==> src/rtl/lfsr_burst_gen_if.sv <==
// lfsr_burst_gen_if: control and data bundle of the LFSR burst generator.
// Master drives seed/burst controls; slave is the generator itself.
interface lfsr_burst_gen_if #(
    parameter int unsigned NUM_BITS = 16,
    parameter int unsigned LEN_BITS = 16
);
    logic                i_Enable;
    logic                i_Mode;
    logic                i_Start;
    logic [LEN_BITS-1:0] i_Burst_Len;
    logic                i_Seed_DV;
    logic [NUM_BITS-1:0] i_Seed_Data;
    logic [NUM_BITS-1:0] o_LFSR_Data;
    logic                o_LFSR_DV;
    logic                o_LFSR_Done;
    logic [NUM_BITS-1:0] o_Period_Cnt;
    logic                o_Busy;
    logic                o_Burst_Done;
    logic                o_Seed_Err;

    modport master (
        output i_Enable, i_Mode, i_Start, i_Burst_Len,
        output i_Seed_DV, i_Seed_Data,
        input  o_LFSR_Data, o_LFSR_DV, o_LFSR_Done,
        input  o_Period_Cnt, o_Busy, o_Burst_Done, o_Seed_Err
    );

    modport slave (
        input  i_Enable, i_Mode, i_Start, i_Burst_Len,
        input  i_Seed_DV, i_Seed_Data,
        output o_LFSR_Data, o_LFSR_DV, o_LFSR_Done,
        output o_Period_Cnt, o_Busy, o_Burst_Done, o_Seed_Err
    );
endinterface

==> src/rtl/lfsr_burst_gen.sv <==
// lfsr_burst_gen: Fibonacci XNOR LFSR with multi-step advance and bursts.
// Define LFSR_SEED_CHECK_EN to replace an all-ones seed with SEED_DEFAULT.
module lfsr_burst_gen #(
    parameter int unsigned         NUM_BITS     = 16,
    parameter logic [NUM_BITS-1:0] TAPS         = 16'hD008,
    parameter int unsigned         STEPS        = 1,
    parameter logic [NUM_BITS-1:0] SEED_DEFAULT = '0,
    parameter int unsigned         LEN_BITS     = 16
) (
    input logic                i_Clk,
    input logic                i_Rst_n,
    lfsr_burst_gen_if.slave    bus
);
    typedef enum logic [1:0] {
        S_IDLE,
        S_BURST,
        S_DONE
    } state_t;

    localparam logic [LEN_BITS-1:0] LEN_ONE = LEN_BITS'(1);
    localparam logic [NUM_BITS-1:0] CNT_ONE = NUM_BITS'(1);

    state_t              state_q, state_d;
    logic [NUM_BITS-1:0] lfsr_q, lfsr_d;
    logic [NUM_BITS-1:0] ref_q, ref_d;
    logic [NUM_BITS-1:0] cnt_q, cnt_d;
    logic [LEN_BITS-1:0] rem_q, rem_d;
    logic                dv_q, dv_d;
    logic                done_q, done_d;
    logic                serr_q, serr_d;
    logic [NUM_BITS-1:0] adv_val;
    logic [NUM_BITS-1:0] seed_val;
    logic                seed_bad;
    logic                adv;

`ifdef LFSR_SEED_CHECK_EN
    assign seed_bad = &bus.i_Seed_Data;
`else
    assign seed_bad = 1'b0;
`endif
    assign seed_val = seed_bad ? SEED_DEFAULT : bus.i_Seed_Data;

    // STEPS shift iterations unrolled into one combinational advance
    always_comb begin
        adv_val = lfsr_q;
        for (int i = 0; i < int'(STEPS); i++) begin
            adv_val = {adv_val[NUM_BITS-2:0], ~^(adv_val & TAPS)};
        end
    end

    // Seed load beats burst start, which beats a plain advance
    always_comb begin
        state_d = state_q;
        lfsr_d  = lfsr_q;
        ref_d   = ref_q;
        cnt_d   = cnt_q;
        rem_d   = rem_q;
        dv_d    = 1'b0;
        done_d  = 1'b0;
        serr_d  = 1'b0;
        adv     = 1'b0;
        if (bus.i_Seed_DV) begin
            lfsr_d  = seed_val;
            ref_d   = seed_val;
            cnt_d   = '0;
            serr_d  = seed_bad;
            state_d = S_IDLE;
        end else begin
            unique case (state_q)
                S_IDLE: begin
                    if (bus.i_Mode && bus.i_Start) begin
                        rem_d   = bus.i_Burst_Len;
                        state_d = (bus.i_Burst_Len == '0) ? S_DONE : S_BURST;
                    end else if (!bus.i_Mode && bus.i_Enable) begin
                        adv = 1'b1;
                    end
                end
                S_BURST: begin
                    if (bus.i_Enable) begin
                        adv   = 1'b1;
                        rem_d = rem_q - LEN_ONE;
                        if (rem_q == LEN_ONE) begin
                            state_d = S_DONE;
                        end
                    end
                end
                S_DONE: begin
                    state_d = S_IDLE;
                end
                default: begin
                    state_d = S_IDLE;
                end
            endcase
            if (adv) begin
                lfsr_d = adv_val;
                dv_d   = 1'b1;
                if (adv_val == ref_q) begin
                    done_d = 1'b1;
                    cnt_d  = '0;
                end else begin
                    cnt_d = cnt_q + CNT_ONE;
                end
            end
        end
    end

    // State, pattern and status registers
    always_ff @(posedge i_Clk or negedge i_Rst_n) begin
        if (!i_Rst_n) begin
            state_q <= S_IDLE;
            lfsr_q  <= SEED_DEFAULT;
            ref_q   <= SEED_DEFAULT;
            cnt_q   <= '0;
            rem_q   <= '0;
            dv_q    <= 1'b0;
            done_q  <= 1'b0;
            serr_q  <= 1'b0;
        end else begin
            state_q <= state_d;
            lfsr_q  <= lfsr_d;
            ref_q   <= ref_d;
            cnt_q   <= cnt_d;
            rem_q   <= rem_d;
            dv_q    <= dv_d;
            done_q  <= done_d;
            serr_q  <= serr_d;
        end
    end

    // Busy spans the burst and its completion cycle
    assign bus.o_LFSR_Data  = lfsr_q;
    assign bus.o_LFSR_DV    = dv_q;
    assign bus.o_LFSR_Done  = done_q;
    assign bus.o_Period_Cnt = cnt_q;
    assign bus.o_Busy       = (state_q != S_IDLE);
    assign bus.o_Burst_Done = (state_q == S_DONE);
    assign bus.o_Seed_Err   = serr_q;
endmodule

==> src/flat_wrapper.sv <==
// flat-port wrapper written by rule: the top's interface ports become plain ports
module lfsr_burst_gen_flat 
#(
    parameter int unsigned         NUM_BITS     = 16,
    parameter logic [NUM_BITS-1:0] TAPS         = 16'hD008,
    parameter int unsigned         STEPS        = 1,
    parameter logic [NUM_BITS-1:0] SEED_DEFAULT = '0,
    parameter int unsigned         LEN_BITS     = 16
)
  (i_Clk, i_Rst_n, bus_i_Enable, bus_i_Mode, bus_i_Start, bus_i_Burst_Len, bus_i_Seed_DV, bus_i_Seed_Data, bus_o_LFSR_Data, bus_o_LFSR_DV, bus_o_LFSR_Done, bus_o_Period_Cnt, bus_o_Busy, bus_o_Burst_Done, bus_o_Seed_Err);
  lfsr_burst_gen_if #(.NUM_BITS(NUM_BITS), .LEN_BITS(LEN_BITS)) bus_i ();
  input logic i_Clk;
  input logic i_Rst_n;
  input wire logic [$bits(bus_i.i_Enable)-1:0] bus_i_Enable;
  input wire logic [$bits(bus_i.i_Mode)-1:0] bus_i_Mode;
  input wire logic [$bits(bus_i.i_Start)-1:0] bus_i_Start;
  input wire logic [$bits(bus_i.i_Burst_Len)-1:0] bus_i_Burst_Len;
  input wire logic [$bits(bus_i.i_Seed_DV)-1:0] bus_i_Seed_DV;
  input wire logic [$bits(bus_i.i_Seed_Data)-1:0] bus_i_Seed_Data;
  output wire logic [$bits(bus_i.o_LFSR_Data)-1:0] bus_o_LFSR_Data;
  output wire logic [$bits(bus_i.o_LFSR_DV)-1:0] bus_o_LFSR_DV;
  output wire logic [$bits(bus_i.o_LFSR_Done)-1:0] bus_o_LFSR_Done;
  output wire logic [$bits(bus_i.o_Period_Cnt)-1:0] bus_o_Period_Cnt;
  output wire logic [$bits(bus_i.o_Busy)-1:0] bus_o_Busy;
  output wire logic [$bits(bus_i.o_Burst_Done)-1:0] bus_o_Burst_Done;
  output wire logic [$bits(bus_i.o_Seed_Err)-1:0] bus_o_Seed_Err;
  assign bus_i.i_Enable = bus_i_Enable;
  assign bus_i.i_Mode = bus_i_Mode;
  assign bus_i.i_Start = bus_i_Start;
  assign bus_i.i_Burst_Len = bus_i_Burst_Len;
  assign bus_i.i_Seed_DV = bus_i_Seed_DV;
  assign bus_i.i_Seed_Data = bus_i_Seed_Data;
  assign bus_o_LFSR_Data = bus_i.o_LFSR_Data;
  assign bus_o_LFSR_DV = bus_i.o_LFSR_DV;
  assign bus_o_LFSR_Done = bus_i.o_LFSR_Done;
  assign bus_o_Period_Cnt = bus_i.o_Period_Cnt;
  assign bus_o_Busy = bus_i.o_Busy;
  assign bus_o_Burst_Done = bus_i.o_Burst_Done;
  assign bus_o_Seed_Err = bus_i.o_Seed_Err;
  lfsr_burst_gen #(.NUM_BITS(NUM_BITS), .TAPS(TAPS), .STEPS(STEPS), .SEED_DEFAULT(SEED_DEFAULT), .LEN_BITS(LEN_BITS)) u_core (.i_Clk(i_Clk), .i_Rst_n(i_Rst_n), .bus(bus_i));
endmodule
==> config.mk <==
export PLATFORM = asap7
export DESIGN_NAME = lfsr_burst_gen_flat
export DESIGN_NICKNAME = d
export VERILOG_FILES = /design/src/rtl/lfsr_burst_gen_if.sv /design/src/rtl/lfsr_burst_gen.sv /design/src/flat_wrapper.sv
export SDC_FILE = /design/constraint.sdc
export NUM_CORES = 1
export LEC_CHECK = 0
export BUFFER_PORTS_ARGS = -buffer_cell BUFx2_ASAP7_75t_R
export CELL_PAD_IN_SITES_DETAIL_PLACEMENT = 1
export CELL_PAD_IN_SITES_GLOBAL_PLACEMENT = 1
export CORE_MARGIN = 2
export CORE_UTILIZATION = 40
export CORNER = TC
export CTS_CLUSTER_SIZE = 30
export DETAILED_ROUTE_END_ITERATION = 12
export PLACE_DENSITY_LB_ADDON = 0.1
export SLEW_MARGIN = 20
export SYNTH_ARGS = -nofsm -noshare
export SYNTH_HDL_FRONTEND = slang
export SYNTH_SLANG_ARGS = --single-unit
==> constraint.sdc <==
# times in ps, capacitances in fF
create_clock -name i_Clk -period 330 [get_ports i_Clk]
set_clock_uncertainty 20 [all_clocks]
set_input_delay 33 -clock i_Clk [delete_from_list [all_inputs] [get_ports i_Clk]]
set_output_delay 33 -clock i_Clk [all_outputs]
set_load 0.5 [all_outputs]
==> results.py, run 1 <==
metrics = {
    "flow_run": {
        "max_cap_viol_count": 0,
    },
    "finish": {
        "seqCellArea_sq_um": 25.8,
        "fill_cells": 971,
        "multi_input_area_sq_um": 25.1,
        "antenna_cells": 0,
        "syn_to_final_growth_pct": 32.6,
        "drive_gt1_share_pct": 42.5,
        "nNetsFinal": 612,
    },
    "pwr": {
        "peakVddDrop_uv": 2390,
        "power_leakage_nw": 49.8,
        "power.density_nw_per_um2": 8260,
        "power_w": 0.000592,
    },
    "synthesis": {
        "synthCells": 353,
        "synthFlopType": "DFFASRHQNx1",
        "synth.top_cells.by_count": "68 x DFFASRHQNx1, 38 x INVx1, 36 x AO21x1, 21 x XNOR2x2, 19 x NOR2x1",
        "ys_ff_latch": 68,
        "syn_area_per_cell_sq_um": 0.153,
        "ys_async_sr_fraction_pct": 100,
        "synth_top_area_cell": "DFFASRHQNx1",
        "synthesis.area_sq_um": 54.1,
        "synth_area_leaders": "DFFASRHQNx1 48%, XNOR2x2 6.2%, AO21x1 5.8%",
        "yosysWarnings": 1,
        "synth_top_area_share_pct": 47.7,
        "synth_most_common_cell": "DFFASRHQNx1",
        "yosysSeqAreaShare_pct": 47.7,
        "yosysUniqueCellTypes": 32,
    },
    "sta": {
        "max-slew-margin-rel_pct": 54.9,
        "hold_violations": 0,
        "finalWorstSetupSlack_ps": 11.1,
        "fin_crit_sh_pct": 96.6,
        "fin_tns_setup_ps": 0,
        "min_period_ps": 319,
        "maxSlewViolCount": 0,
        "setup_viol": 0,
        "timing.fmax_mhz": 3140,
        "grt_setup_unrepaired": "no",
        "tightestPinTransition_ps": 144,
    },
    "clock_tree": {
        "h-tree-depth": 3,
        "post_cts_resized": 0,
        "clock_path_buffers": 2,
        "cts-root-buf": "BUFx4",
        "clock-sinks": 68,
        "cts_tree": "built",
        "clock_latency_ps": 63,
        "cts_buffers": 9,
        "clkTransAtPathRegs_ps": 22,
    },
    "die": {
        "fp.dieH_um": 15.6,
        "dieArea_sq_um": 244,
        "io_pins": 75,
        "fp.dieW_um": 15.6,
        "initial_core_util_pct": 41.3,
        "rows": 42,
        "core_area_sq_um": 131,
    },
    "critical_path": {
        "worst-path-max-fanout": 15,
        "ff2ff_path_depth": 7,
        "start_kind": "register",
        "cp_cell_sequence": "XNOR2x2 -> XNOR2x1 -> XOR2x1 -> AND4x1 -> OAI21x1 -> BUFx3 -> AND3x2",
        "critPathTopFamily": "XOR/XNOR gates",
        "cp.arrival_ps": 343,
        "crit_buf_inv": 1,
        "path_class": "reg2reg",
        "required_ps": 354,
        "r2r_slack_ps": 11,
        "r2r-end": "u_core.bus.o_Period_Cnt[9]$_DFFE_PN0P_",
        "worst_r2r_startpoint": "u_core.bus.o_LFSR_Data[3]$_DFFE_PN0P_",
        "crit_path_top_delay_cell": "DFFASRHQNx1",
        "cp_slowest_stage_delay_ps": 70,
        "crit_path_end_kind": "register",
    },
    "route": {
        "wl_per_cell_um": 2.07,
        "drt_iter0_markers": 81,
        "first_pass_iters": 4,
        "drc_errors": 0,
        "vias": 4339,
        "ant_nets": 0,
        "totalWireLength_mm": 1.37,
        "via_per_inst": 6.56,
    },
    "placement": {
        "dpl.hpwl_um": 979,
        "gp_congestion": 0.531,
        "port_buffers": 73,
        "post-place-ws_ps": 15.0,
    },
    "min_path": {
        "holdPathStages": 4,
        "min_path_type": "in2reg",
        "min_to": "u_core.ref_q[6]$_DFFE_PN0P_",
        "hp-start": "bus_i_Seed_Data[6]",
    },
    "global_route": {
        "first_global_vias": 4214,
        "grt_max_degree": 50,
        "gr-total-overflow": 0,
        "grt_pass1_wl_mm": 2.15,
        "track_usage_pct": 6.83,
    },
    "run_status": {
        "status": "completed",
    },
}
==> worst reg2reg max path: cells and delay by family (launching register included) <==
| kind | cells | stage delay, ps |
|---|---|---|
| flip-flops | 1 | 70 |
| XOR/XNOR | 3 | 95 |
| AO/OA/AOI/OAI | 1 | 16 |
| AND/OR/NAND/NOR | 2 | 63 |
| buffers and inverters | 1 | 37 |
==> how the worst max path moves through the flow <==
| stage | start | to | slack (ps) | cells past startpoint |
|---|---|---|---|---|
| after detailed placement | u_core.bus.o_LFSR_Data[3]$_DFFE_PN0P_ | u_core.bus.o_Period_Cnt[14]$_DFFE_PN0P_ | 15 | 7 |
| final | u_core.bus.o_LFSR_Data[3]$_DFFE_PN0P_ | u_core.bus.o_Period_Cnt[9]$_DFFE_PN0P_ | 11 | 7 |
| after global placement | u_core.bus.o_LFSR_Data[3]$_DFFE_PN0P_ | u_core.bus.o_Period_Cnt[14]$_DFFE_PN0P_ | 19 | 7 |
| after global routing | u_core.bus.o_LFSR_Data[3]$_DFFE_PN0P_ | u_core.bus.o_Period_Cnt[14]$_DFFE_PN0P_ | 1 | 7 |
| after CTS | u_core.bus.o_LFSR_Data[3]$_DFFE_PN0P_ | u_core.bus.o_Period_Cnt[9]$_DFFE_PN0P_ | 11 | 7 |
| after floorplan | u_core.state_q[0]$_DFFE_PN0P_ | u_core.bus.o_Period_Cnt[13]$_DFFE_PN0P_ | 9 | 7 |
==> registers in the layout (all words and copies together) (netlist names) <==
| name | count |
|---|---|
| u_core.bus.o_LFSR_DV | 1 |
| u_core.bus.o_LFSR_Data | 16 |
| u_core.bus.o_LFSR_Done | 1 |
| u_core.bus.o_Period_Cnt | 16 |
| u_core.ref_q | 16 |
| u_core.rem_q | 16 |
| u_core.state_q | 2 |
==> power by group <==
part / switching [W] / internal, W / total (W)
Clock: 0.0000829 / 0.0000790 / 0.000162
Combinational: 0.0000838 / 0.0000941 / 0.000178
Sequential: 0.0000291 / 0.000223 / 0.000252
==> cells by family (layout without fill, tap and decap cells) <==
kind of cell / count (synthesis) / count (layout) / share of synthesized area [%]
buffers and inverters: 56 / 213 / 5.80
and+or+nand+nor: 112 / 112 / 19.5
other: 2 / 69 / 0.162
AOI/OAI and AO/OA: 91 / 91 / 19.7
xor gates and xnor gates: 24 / 24 / 7.20
DFF: 68 / 68 / 47.7
==> stage by stage <==
step	cell area, sq um	util (%)	hold WS [ps]	cells
after floorplan	57.0	-	-8.16	420
after global placement	65.3	49.9	35.0	581
after detailed placement	65.3	49.9	35.8	581
after CTS	71.4	54.5	0.617	657
after global routing	71.7	54.7	0.581	661
final	71.7	54.7	4.62	661
==> placed cells by master (no fill, tap or decap) <==
master,Yosys,layout
OAI21x1,9,9
BUFx3,1,20
OR4x1,7,7
AO222x2,16,16
AND5x1,3,3
OR3x1,15,15
XNOR2x1,2,2
INVx1,38,38
NOR3x1,2,2
AND4x1,8,8
XOR2x1,1,1
OAI22x1,5,5
NAND2x1,14,14
AND2x4,2,2
AND3x1,18,18
OR2x2,2,2
OA21x2,8,8
TIELOx1,1,1
AND2x2,14,14
NOR2x1,19,19
BUFx4,0,9
BUFx8,0,1
AND3x2,5,5
BUFx10,0,1
OA211x2,2,2
BUFx2,15,141
AOI22x1,4,4
AO32x1,2,2
AO21x1,36,36
AOI21x1,9,9
OR5x1,3,3
DFFASRHQNx1,68,68
BUFx6f,2,2
XNOR2x2,21,21
TIEHIx1,1,68
INVx4,0,1
==> timing repair <==
| action | CTS | global route |
|---|---|---|
| setup buffers | 0 | 0 |
| hold buffers | 62 | 4 |
| hold endpoints to repair | 74 | 4 |
==> final cells by class <==
class,instances,share of cell area (%)
multi-input combinational,227,35.0
inverter,38,2.32
sequential,68,36.0
tap,84,3.42
clock buffer,13,2.01
tie,69,4.21
timing repair buffer,161,17.0
clock inverter,1,0.122
==> per-layer routing <==
layer / wire, um / part of all wire (%) / global-route usage [%] / up-vias
M7: 0 / 0 / 0 / -
M6: 0 / 0 / 0 / 0
M5: 66 / 4.8 / 3.00 / 2
M4: 110 / 8.0 / 2.30 / 57
M3: 687 / 50 / 14.0 / 223
M2: 504 / 37 / 14.1 / 2445
M1: - / - / - / 1612
Power figures use the tool's default switching activity.
==> run 2: changes to the inputs <==
clock period = 306 ps   (was 330 ps; I/O delays follow)
==> results.py, run 2 (synthesis gave the netlist of run 1 again) <==
metrics = {
    "pwr": {
        "clkPwrFrac_pct": 24.2,
        "swShare_pct": 32.8,
        "power.density_nw_per_um2": 8570,
        "pwr-share-seq_pct": 42.5,
        "power.switching_w": 0.000207,
        "power_frac_comb_pct": 33.2,
        "power_leakage_nw": 53.2,
        "p_int_w": 0.000424,
        "power_w": 0.000631,
        "peakVddDrop_uv": 3130,
    },
    "finish": {
        "final_cell_mix": "144 x BUFx2, 68 x DFFASRHQNx1, 68 x TIEHIx1",
        "drive_gt1_share_pct": 45.3,
        "multi_input_area_sq_um": 25.3,
        "seqCellArea_sq_um": 25.8,
        "fill_cells": 981,
        "antenna_cells": 0,
        "syn_to_final_growth_pct": 36.3,
        "nNetsFinal": 635,
        "final_common_cell": "BUFx2",
    },
    "route": {
        "wl_per_cell_um": 1.99,
        "first_pass_iters": 3,
        "totalWireLength_mm": 1.35,
        "vias": 4412,
        "ant_nets": 0,
        "drt_iter0_markers": 124,
        "via_per_inst": 6.47,
        "drc_errors": 0,
    },
    "global_route": {
        "grt_max_degree": 69,
        "track_usage_pct": 6.78,
        "gr-total-overflow": 0,
        "first_global_vias": 4295,
        "grt_pass1_wl_mm": 2.15,
    },
    "critical_path": {
        "crit_path_top_delay_cell": "DFFASRHQNx1",
        "path_class": "reg2reg",
        "cp_cell_sequence": "NAND2x1 -> AOI21x1 -> BUFx6f -> OR3x1 -> OR3x1 -> XNOR2x2 -> AND2x2",
        "critPathTopFamily": "simple AND/OR/NAND/NOR gates",
        "crit_path_end_kind": "register",
        "cp.arrival_ps": 326,
        "worst-path-max-fanout": 20,
        "required_ps": 331,
        "crit_buf_inv": 1,
        "start_kind": "register",
        "cp_slowest_stage_delay_ps": 66,
        "worst_path_most_repeated_cell": "OR3x1",
    },
    "die": {
        "rows": 42,
        "io_pins": 75,
        "initial_core_util_pct": 41.3,
        "dieArea_sq_um": 244,
        "fp.dieH_um": 15.6,
        "fp.dieW_um": 15.6,
        "core_area_sq_um": 131,
    },
    "sta": {
        "setup_viol": 0,
        "finalWorstSetupSlack_ps": 4.35,
        "maxSlewViolCount": 0,
        "min_period_ps": 302,
        "fin_crit_sh_pct": 98.6,
        "max-slew-margin-rel_pct": 62.7,
        "grt_setup_unrepaired": "yes",
        "tightestPinTransition_ps": 119,
        "hold_violations": 0,
        "timing.fmax_mhz": 3320,
    },
    "placement": {
        "gp_congestion": 0.547,
        "post-place-ws_ps": -1.55,
        "port_buffers": 73,
        "dpl.hpwl_um": 982,
    },
    "clock_tree": {
        "clock-sinks": 68,
        "cts-root-buf": "BUFx4",
        "clkTransAtPathRegs_ps": 21,
        "cts_buffers": 9,
        "clock_path_buffers": 2,
        "clock_latency_ps": 62,
        "cts_tree": "built",
        "h-tree-depth": 3,
    },
    "min_path": {
        "min_path_type": "in2async",
    },
    "run_status": {
        "status": "completed",
    },
    "flow_run": {
        "max_cap_viol_count": 0,
    },
}
run 2: power groups by stage:
stage                     clock network [W]  logic, W  registers (W)
final                              0.000153  0.000210       0.000269
after global routing               0.000166  0.000221       0.000271
after CTS                          0.000157  0.000208       0.000269
after detailed placement                  0  0.000193       0.000274
after global placement                    0  0.000191       0.000274
after floorplan                           0  0.000123       0.000277
run 2: per-layer routing:
layer / routed length (um) / vias to the layer above / GRT usage [%] / part of all wire, %
M6: 0 / 0 / 0 / 0
M4: 113 / 54 / 2.87 / 8.3
M2: 502 / 2501 / 13.8 / 37
M3: 677 / 201 / 13.9 / 50
M7: 0 / - / 0 / 0
M5: 60 / 0 / 2.52 / 4.4
M1: - / 1656 / - / -
run 2: cell type report:
| class | count | share of cell area (%) |
|---|---|---|
| tie cells | 69 | 4.10 |
| clock buffers | 12 | 1.68 |
| well taps | 84 | 3.32 |
| flip-flops and latches | 68 | 35.0 |
| multi-input cells | 227 | 34.3 |
| inverters | 38 | 2.28 |
| repair buffers | 184 | 19.4 |
run 2: final timing paths:
path,from,end,slack (ps),cells after the start
max reg2reg,u_core.state_q[0]$_DFFE_PN0P_,u_core.bus.o_Period_Cnt[15]$_DFFE_PN0P_,4,7
min,i_Rst_n,u_core.ref_q[15]$_DFFE_PN0P_,2,4
max in group asynchronous,i_Rst_n,u_core.rem_q[10]$_DFFE_PN0P_,223,4
max,u_core.state_q[0]$_DFFE_PN0P_,u_core.bus.o_Period_Cnt[15]$_DFFE_PN0P_,4,7
min reg2reg,u_core.rem_q[14]$_DFFE_PN0P_,u_core.rem_q[14]$_DFFE_PN0P_,38,1
min in group i_Clk,bus_i_Burst_Len[1],u_core.rem_q[1]$_DFFE_PN0P_,4,5
run 2: through the flow:
stage	hold WS, ps	setup TNS [ps]	instances	area, sq um	utilization (%)
after floorplan	-10.6	-15.7	420	57.0	-
after global placement	35.9	0	598	66.9	51.0
after detailed placement	36.5	-1.55	598	66.9	51.0
after CTS	0.0662	-0.281	672	72.8	55.5
after global routing	0.146	-7.72	682	73.7	56.2
final	2.45	0	682	73.7	56.2
run 2: what timing repair did:
item,in CTS,in global routing
pin swaps,0,3
hold endpoints to repair,116,7
setup buffers,0,3
resized for setup,2,5
hold buffers,62,7
setup endpoints to repair,2,22
run 2: worst register-to-register path: cells and delay by family, from the launching register on:
kind                      cells  stage delay (ps)
and+or+nand+nor               4              122
DFF                           1               66
xor gates and xnor gates      1               30
AOI/OAI and AO/OA             1               17
buffers and inverters         1               30
==> run 3: changes to the inputs <==
BUFFER_PORTS_ARGS = default   (was -buffer_cell BUFx2_ASAP7_75t_R)
DONT_BUFFER_PORTS = 1   (was default)
==> results.py, run 3 (synthesis gave the netlist of run 1 again) <==
metrics = {
    "finish": {
        "final_common_cell": "BUFx2",
        "final_cell_mix": "144 x BUFx2, 68 x DFFASRHQNx1, 68 x TIEHIx1",
        "antenna_cells": 0,
        "syn_to_final_growth_pct": 36.5,
        "fill_cells": 962,
        "drive_gt1_share_pct": 45.2,
        "nNetsFinal": 632,
        "postLayoutCellArea_sq_um": 73.8,
    },
    "die": {
        "io_pins": 75,
        "core_area_sq_um": 131,
        "fp.dieW_um": 15.6,
        "dieArea_sq_um": 244,
        "rows": 42,
        "fp.dieH_um": 15.6,
        "initial_core_util_pct": 41.3,
    },
    "sta": {
        "maxSlewViolCount": 0,
        "max-slew-margin-rel_pct": 64.4,
        "timing.hold.ws_ps": -31.7,
        "grt_setup_unrepaired": "yes",
        "timing.fmax_mhz": 3300,
        "setup_viol": 0,
        "min_period_ps": 303,
        "tightestPinTransition_ps": 114,
        "finalWorstSetupSlack_ps": 3.04,
        "fin_crit_sh_pct": 99.0,
        "fin_tns_setup_ps": 0,
        "hold_violations": 26,
    },
    "clock_tree": {
        "h-tree-depth": 3,
        "cts_tree": "built",
        "clock_path_buffers": 2,
        "clock_latency_ps": 62,
        "cts_buffers": 9,
        "clock-sinks": 68,
        "cts-root-buf": "BUFx4",
        "clkTransAtPathRegs_ps": 21,
    },
    "run_status": {
        "violations": "hold timing",
        "status": "finished, violations left",
    },
    "critical_path": {
        "required_ps": 331,
        "r2r_slack_ps": 3,
        "r2r-end": "u_core.bus.o_Period_Cnt[9]$_DFFE_PN0P_",
        "cp.arrival_ps": 328,
        "crit_path_end_kind": "register",
        "start_kind": "register",
        "critical_path.startpoint": "u_core.state_q[0]$_DFFE_PN0P_",
        "crit_end": "u_core.bus.o_Period_Cnt[9]$_DFFE_PN0P_",
        "path_class": "reg2reg",
        "worst_r2r_startpoint": "u_core.state_q[0]$_DFFE_PN0P_",
        "ff2ff_path_depth": 7,
        "worst-path-max-fanout": 6,
    },
    "global_route": {
        "grt_max_degree": 69,
        "grt_pass1_wl_mm": 2.18,
        "m3_usage_pct": 14.6,
        "track_usage_pct": 6.90,
        "first_global_vias": 4281,
        "grt_use_m4_pct": 3.00,
        "gr-total-overflow": 0,
        "busiest_layer": "M3",
        "use_m2_pct": 13.6,
    },
    "route": {
        "wl_per_cell_um": 2.06,
        "via_per_inst": 6.49,
        "drt_iter0_markers": 105,
        "totalWireLength_mm": 1.41,
        "vias": 4425,
        "ant_nets": 0,
        "drc_errors": 0,
        "first_pass_iters": 4,
    },
    "flow_run": {
        "max_cap_viol_count": 0,
    },
    "pwr": {
        "power_leakage_nw": 52.6,
        "power.density_nw_per_um2": 9010,
        "peakVddDrop_uv": 2690,
    },
    "placement": {
        "placed_cell_area_sq_um": 61.2,
        "dpl.hpwl_um": 930,
        "post-place-ws_ps": 3.83,
        "gp_congestion": 0.557,
        "port_buffers": 0,
    },
    "min_path": {
        "holdPathStages": 2,
        "min_path_type": "in2reg",
    },
}
[run 3: how the worst min path moves through the flow]
| stage | from | end | slack, ps |
|---|---|---|---|
| 6_report | bus_i_Seed_DV | u_core.bus.o_Period_Cnt[13]$_DFFE_PN0P_ | -32 |
| 5_1_grt | bus_i_Seed_DV | u_core.bus.o_Period_Cnt[13]$_DFFE_PN0P_ | -35 |
| 4_1_cts | bus_i_Seed_DV | u_core.bus.o_Period_Cnt[13]$_DFFE_PN0P_ | -35 |
| 3_5_place_dp | i_Rst_n | u_core.bus.o_LFSR_DV$_DFF_PN0_ | -9 |
| 3_3_place_gp | i_Rst_n | u_core.bus.o_LFSR_DV$_DFF_PN0_ | -9 |
| 2_1_floorplan | i_Rst_n | u_core.bus.o_LFSR_DV$_DFF_PN0_ | -11 |
[run 3: layer usage]
layer  vias to the layer above  routed length [um]
M1                        1655                   -
M5                           0                  61
M4                          62                 142
M3                         239                 717
M2                        2469                 485
M7                           -                   0
M6                           0                   0
[run 3: layout make-up]
type | instances | area, sq um | area share, %
flip-flops and latches | 68 | 25.8 | 34.9
inverters | 38 | 1.68 | 2.27
well taps | 84 | 2.45 | 3.32
repair buffers | 181 | 14.1 | 19.0
clock inverters | 1 | 0.0729 | 0.0988
clock buffers | 14 | 1.59 | 2.15
tie cells | 69 | 3.02 | 4.09
multi-input cells | 227 | 25.2 | 34.1
[run 3: what timing repair did]
item	CTS	global route
hold buffers	109	35
setup endpoints to repair	1	19
setup buffers	1	0
pin swaps	1	4
endpoints found under the hold margin	135	48
[run 3: per-stage QoR]
step / hold WS [ps] / total power [W] / utilization [%] / instances
floorplan: -10.6 / 0.000400 / - / 420
global placement: -8.65 / 0.000432 / 46.7 / 522
detailed placement: -8.59 / 0.000434 / 46.7 / 522
CTS: -35.2 / 0.000655 / 54.3 / 647
global route: -34.5 / 0.000689 / 56.3 / 682
finish: -31.7 / 0.000665 / 56.3 / 682
[run 3: report_power, final]
group,internal (W),switching (W)
logic,0.000120,0.0000935
clock network,0.0000930,0.0000896
registers,0.000241,0.0000284
total,0.000453,0.000211
[run 3: worst max-delay path, cell delays in order, from the launching register on]
cell and delay [ps]:
DFFASRHQNx1 67, NAND2x1 25, AOI21x1 17, OR4x1 53, BUFx3 29, OR3x1 34
NAND2x1 13, AND3x2 28
